## src/rtl/reg_pkg.sv

```systemverilog
// Shared constants for the reg_32 register slice.
// Default data width and reset value used by reg_32.
package reg_pkg;

    localparam int REG_WIDTH = 32;

    localparam logic [REG_WIDTH-1:0] REG_RESET_VALUE = '0;

endpackage

```

## src/rtl/reg_bit_cell.sv

```systemverilog
// One-bit storage cell: synchronous reset to a per-bit value,
// load-enabled capture, hold otherwise.
module reg_bit_cell (
    input  logic clk,
    input  logic rst,
    input  logic load,
    input  logic d,
    input  logic rst_val,
    output logic q
);

    // rst is checked first so a reset edge discards any pending load
    always_ff @(posedge clk) begin
        if (rst) begin
            q <= rst_val;
        end else if (load) begin
            q <= d;
        end
    end

endmodule

```

## src/rtl/reg_32.sv

```systemverilog
// Parameterised load-enable register built from reg_bit_cell slices.
// q comes straight from the cell flops; no path from d or load.
module reg_32
    import reg_pkg::*;
#(
    parameter int               WIDTH       = REG_WIDTH,
    parameter logic [WIDTH-1:0] RESET_VALUE = WIDTH'(REG_RESET_VALUE)
) (
    input  logic             clk,
    input  logic             rst,
    input  logic             load,
    input  logic [WIDTH-1:0] d,
    output logic [WIDTH-1:0] q
);

    for (genvar i = 0; i < WIDTH; i++) begin : g_bit
        reg_bit_cell u_cell (
            .clk     (clk),
            .rst     (rst),
            .load    (load),
            .d       (d[i]),
            .rst_val (RESET_VALUE[i]),
            .q       (q[i])
        );
    end

`ifndef SYNTHESIS
    // Checks are only meaningful once a reset edge has defined q
    logic seen_rst;

    always_ff @(posedge clk) begin
        if (rst) begin
            seen_rst <= 1'b1;
        end
    end

    a_reset : assert property (
        @(posedge clk) rst |=> (q == RESET_VALUE)
    );

    a_load : assert property (
        @(posedge clk) disable iff (!seen_rst)
        (load && !rst) |=> (q == $past(d))
    );

    a_hold : assert property (
        @(posedge clk) disable iff (!seen_rst)
        (!load && !rst) |=> (q == $past(q))
    );

    a_no_x : assert property (
        @(posedge clk) seen_rst |-> !$isunknown(q)
    );
`endif

endmodule

```

## config.mk

```make
export PLATFORM = ihp-sg13g2
export DESIGN_NAME = reg_32
export DESIGN_NICKNAME = d
export VERILOG_FILES = /design/src/rtl/reg_pkg.sv /design/src/rtl/reg_bit_cell.sv /design/src/rtl/reg_32.sv
export SDC_FILE = /design/constraint.sdc
export NUM_CORES = 1
export LEC_CHECK = 0
export ABC_AREA = 0
export BUFFER_PORTS_ARGS = -buffer_cell sg13g2_buf_2
export CAP_MARGIN = 20
export CORE_UTILIZATION = 45
export DETAILED_ROUTE_END_ITERATION = 6
export PLACE_DENSITY = 0.71
export SLEW_MARGIN = 40
export SYNTH_ARGS = -nofsm -noshare
export SYNTH_HDL_FRONTEND = slang
export SYNTH_HIERARCHICAL = 1
export SYNTH_SLANG_ARGS = --single-unit
```

## constraint.sdc

```tcl
create_clock -name clk -period 0.8 [get_ports clk]
set_input_delay 0 -clock clk [delete_from_list [all_inputs] [get_ports clk]]
set_output_delay 0 -clock clk [all_outputs]
set_load 0.01 [all_outputs]
```

==> qor.csv <==
stage,metric,value,unit
clock_network,Setup Buffers After CTS,0,
global_routing,pin count of the biggest net entering global routing,9,
die,IO Pins,67,
logic_synthesis,cell with the most instances after synthesis,mux2_1,
layout,NumNets Final,283,
global_routing,grt total ovfl,0,
clock_network,Clock transition at path regs,0.04,ns
global_routing,first-pass GRT wire length,8360,microns
pwr,clock share of power,20.7,%
place,DP Cell Count,237,
clock_network,H-tree depth,3,
logic_synthesis,synthesized area,2970,sq um
worst_setup_path,CP Class,flip-flop to flip-flop,
worst_setup_path,flop2flop setup slack,0.25,ns
worst_setup_path,worst-path maximum fanout,2,
layout,final instance area,4060,sq um
layout,Multi-input gate area,1160,sq um
min_path,launch point of the worst hold path,rst,
die,tap cells,0,
clock_network,clock latency on the worst-skew pair,0.21,ns
worst_setup_path,FF-to-FF Start,g_bit[0].u_cell/q,
layout,diode count,0,
logic_synthesis,"area leader, netlist",dfrbpq_1,
logic_synthesis,top cell type's share of synthesized area,52.8,%
worst_setup_path,buffer and inverter count on the worst path,0,
timing,Fmax,1.83,GHz
worst_setup_path,worst-path cell chain,"mux2_1, mux2_1",
worst_setup_path,"slowest stage delay, CP",0.19,ns
pwr,PD cells,896,nW/um^2
timing,Setup Skew,0,ns
timing,post-layout min period,0.546,ns
min_path,min-delay worst type,primary input to flip-flop,
logic_synthesis,synth cell count leaders,"mux2_1, dfrbpq_1, tiehi, tielo",
route,drt total wl,5220,microns
die,Die Height,116,microns
layout,register area,1570,sq um
layout,Largest Register,g_bit.u_cell/q,
route,first drt pass iteration count,4,
timing,RSZ-0062 raised after global routing,no,
layout,filler instances,356,
route,drt drc,0,
clock_network,CTS resizes,0,
route,"antenna viol nets, final",0,
logic_synthesis,Yosys cell types,4,
place,Post-Place Setup Slack,0.0964,ns
pwr,switching pwr,596,uW
worst_setup_path,critical path launch point type,flip-flop,
layout,share of post-route cells with drive strength above 1,32.9,%
clock_network,Sink Count,32,
die,die area,13500,sq um
layout,Finished Layout Cells,246,
global_routing,vias in the first global route,1213,
route,1st-iter DRT viols,46,
timing,Least-Margin Pin Slew,0.224,ns
clock_network,TritonCTS Buffers,9,
logic_synthesis,Synth Warn #,35,
logic_synthesis,Synth Instances,129,
layout,biggest regs,g_bit.u_cell/q (32),
place,Area after DPL,3930,sq um
route,wire per inst,21.2,microns
logic_synthesis,count of state elements after synthesis,32,
pwr,Combinational Power Share,14.6,%
global_routing,initial antenna violation count,0,
timing,Final Cycle Share,68.2,%
die,FP Rows,21,
worst_setup_path,CP top delay family,multiplexers,
timing,TNS Setup,0,ns
layout,max FFs per register,32,
die,core area,6400,sq um
place,# port buffers,66,
run_status,outcome,"finished, final reports clean",
logic_synthesis,Synth Flop Type,dfrbpq_1,
logic_synthesis,sequential area share after synthesis,52.8,%
die,Initial Util,46.4,%
route,DR vias/cell,4.20,
worst_setup_path,crit path DAT,0.64,ns
pwr,maximum vdd drop,6.02,mV
logic_synthesis,Post-Syn Area per Cell,23.0,sq um
timing,Max-slew headroom,91.1,%
timing,Max Slew Vio Count,0,
run,Max Cap Violations,0,
pwr,Int Power,3040,uW
worst_setup_path,Worst Setup SP,g_bit[0].u_cell/q,
place,RD Place Congestion,0.531,
timing,Final Hold Viols,0,
global_routing,global-route usage over all layers,5.73,%
pwr,leakage,0.167,uW
clock_network,CTS max path bufs,2,
route,via count,1034,
worst_setup_path,Worst path slowest cell,dfrbpq_1,
clock_network,CTS tree,built,
worst_setup_path,"most used cell, CP",mux2_1,
timing,Final setup viols,0,
timing,Worst Slack Setup Final,0.254,ns
clock_network,Clock Tree Root,buf_4,
layout,P&R area growth vs syn,36.9,%
die,Horiz. Die Dim,116,microns
timing,max-fanout violation count,0,
place,dpl hpwl,4380,microns
clock_network,hold_buf cts,0,
timing,hold_ws,0.0356,ns
worst_setup_path,Crit path required time,0.90,ns
pwr,switching part of the total,16.4,%
pwr,Sequential Power Share,64.7,%
worst_setup_path,Worst setup EP type,flip-flop,
logic_synthesis,Synth area leaders,"dfrbpq_1, mux2_1, tiehi, tielo",
==> cell families after synthesis <==
group,after synthesis,synth area share (%)
flip-flops,32,52.8
multiplexers,64,39.1
other,33,8.07
==> path summary, 6_finish.rpt <==
kind                        endpoint  depth (start not counted)
setup reg to reg   g_bit[0].u_cell/q                          2
setup / recovery   g_bit[0].u_cell/q                          2
hold / removal    g_bit[12].u_cell/q                          2
hold reg to reg   g_bit[23].u_cell/q                          2
==> per-layer routing <==
| metal | wire (microns) | track usage [%] | vias to the layer above |
|---|---|---|---|
| Metal5 | 0 | 0 | - |
| Metal4 | 3 | 0 | 0 |
| Metal3 | 2100 | 8.48 | 2 |
| Metal2 | 3120 | 15.3 | 410 |
| Metal1 | - | - | 622 |
==> layout by cell type, fill, tap and decap left out, drive strengths merged <==
master,instances
buf,86
tiehi,32
dfrbpq,32
mux2,64
tielo,32
==> power by group through the flow <==
stage                     combinational (uW)  clock [uW]  sequential (uW)
final                                    533         752             2360
after global routing                     586         857             2370
after CTS                                540         789             2360
after detailed placement                 536           0             2380
after global placement                   529           0             2370
after floorplan                          239           0             2400
==> area by class of cell <==
type | count | share of cell area [%]
Clock buffer | 9 | 3.22
Multi-Input combinational cell | 64 | 28.6
Timing Repair Buffer | 77 | 18.2
Tie cell | 64 | 11.4
Sequential cell | 32 | 38.6
==> metrics by stage <==
stage / power [uW] / util [%]
floorplan: 2640 / -
global placement: 2900 / 61.4
detailed placement: 2910 / 61.4
CTS: 3690 / 63.5
global route: 3810 / 63.5
finish: 3640 / 63.5
Note: power is estimated with default switching activity, not from simulation.
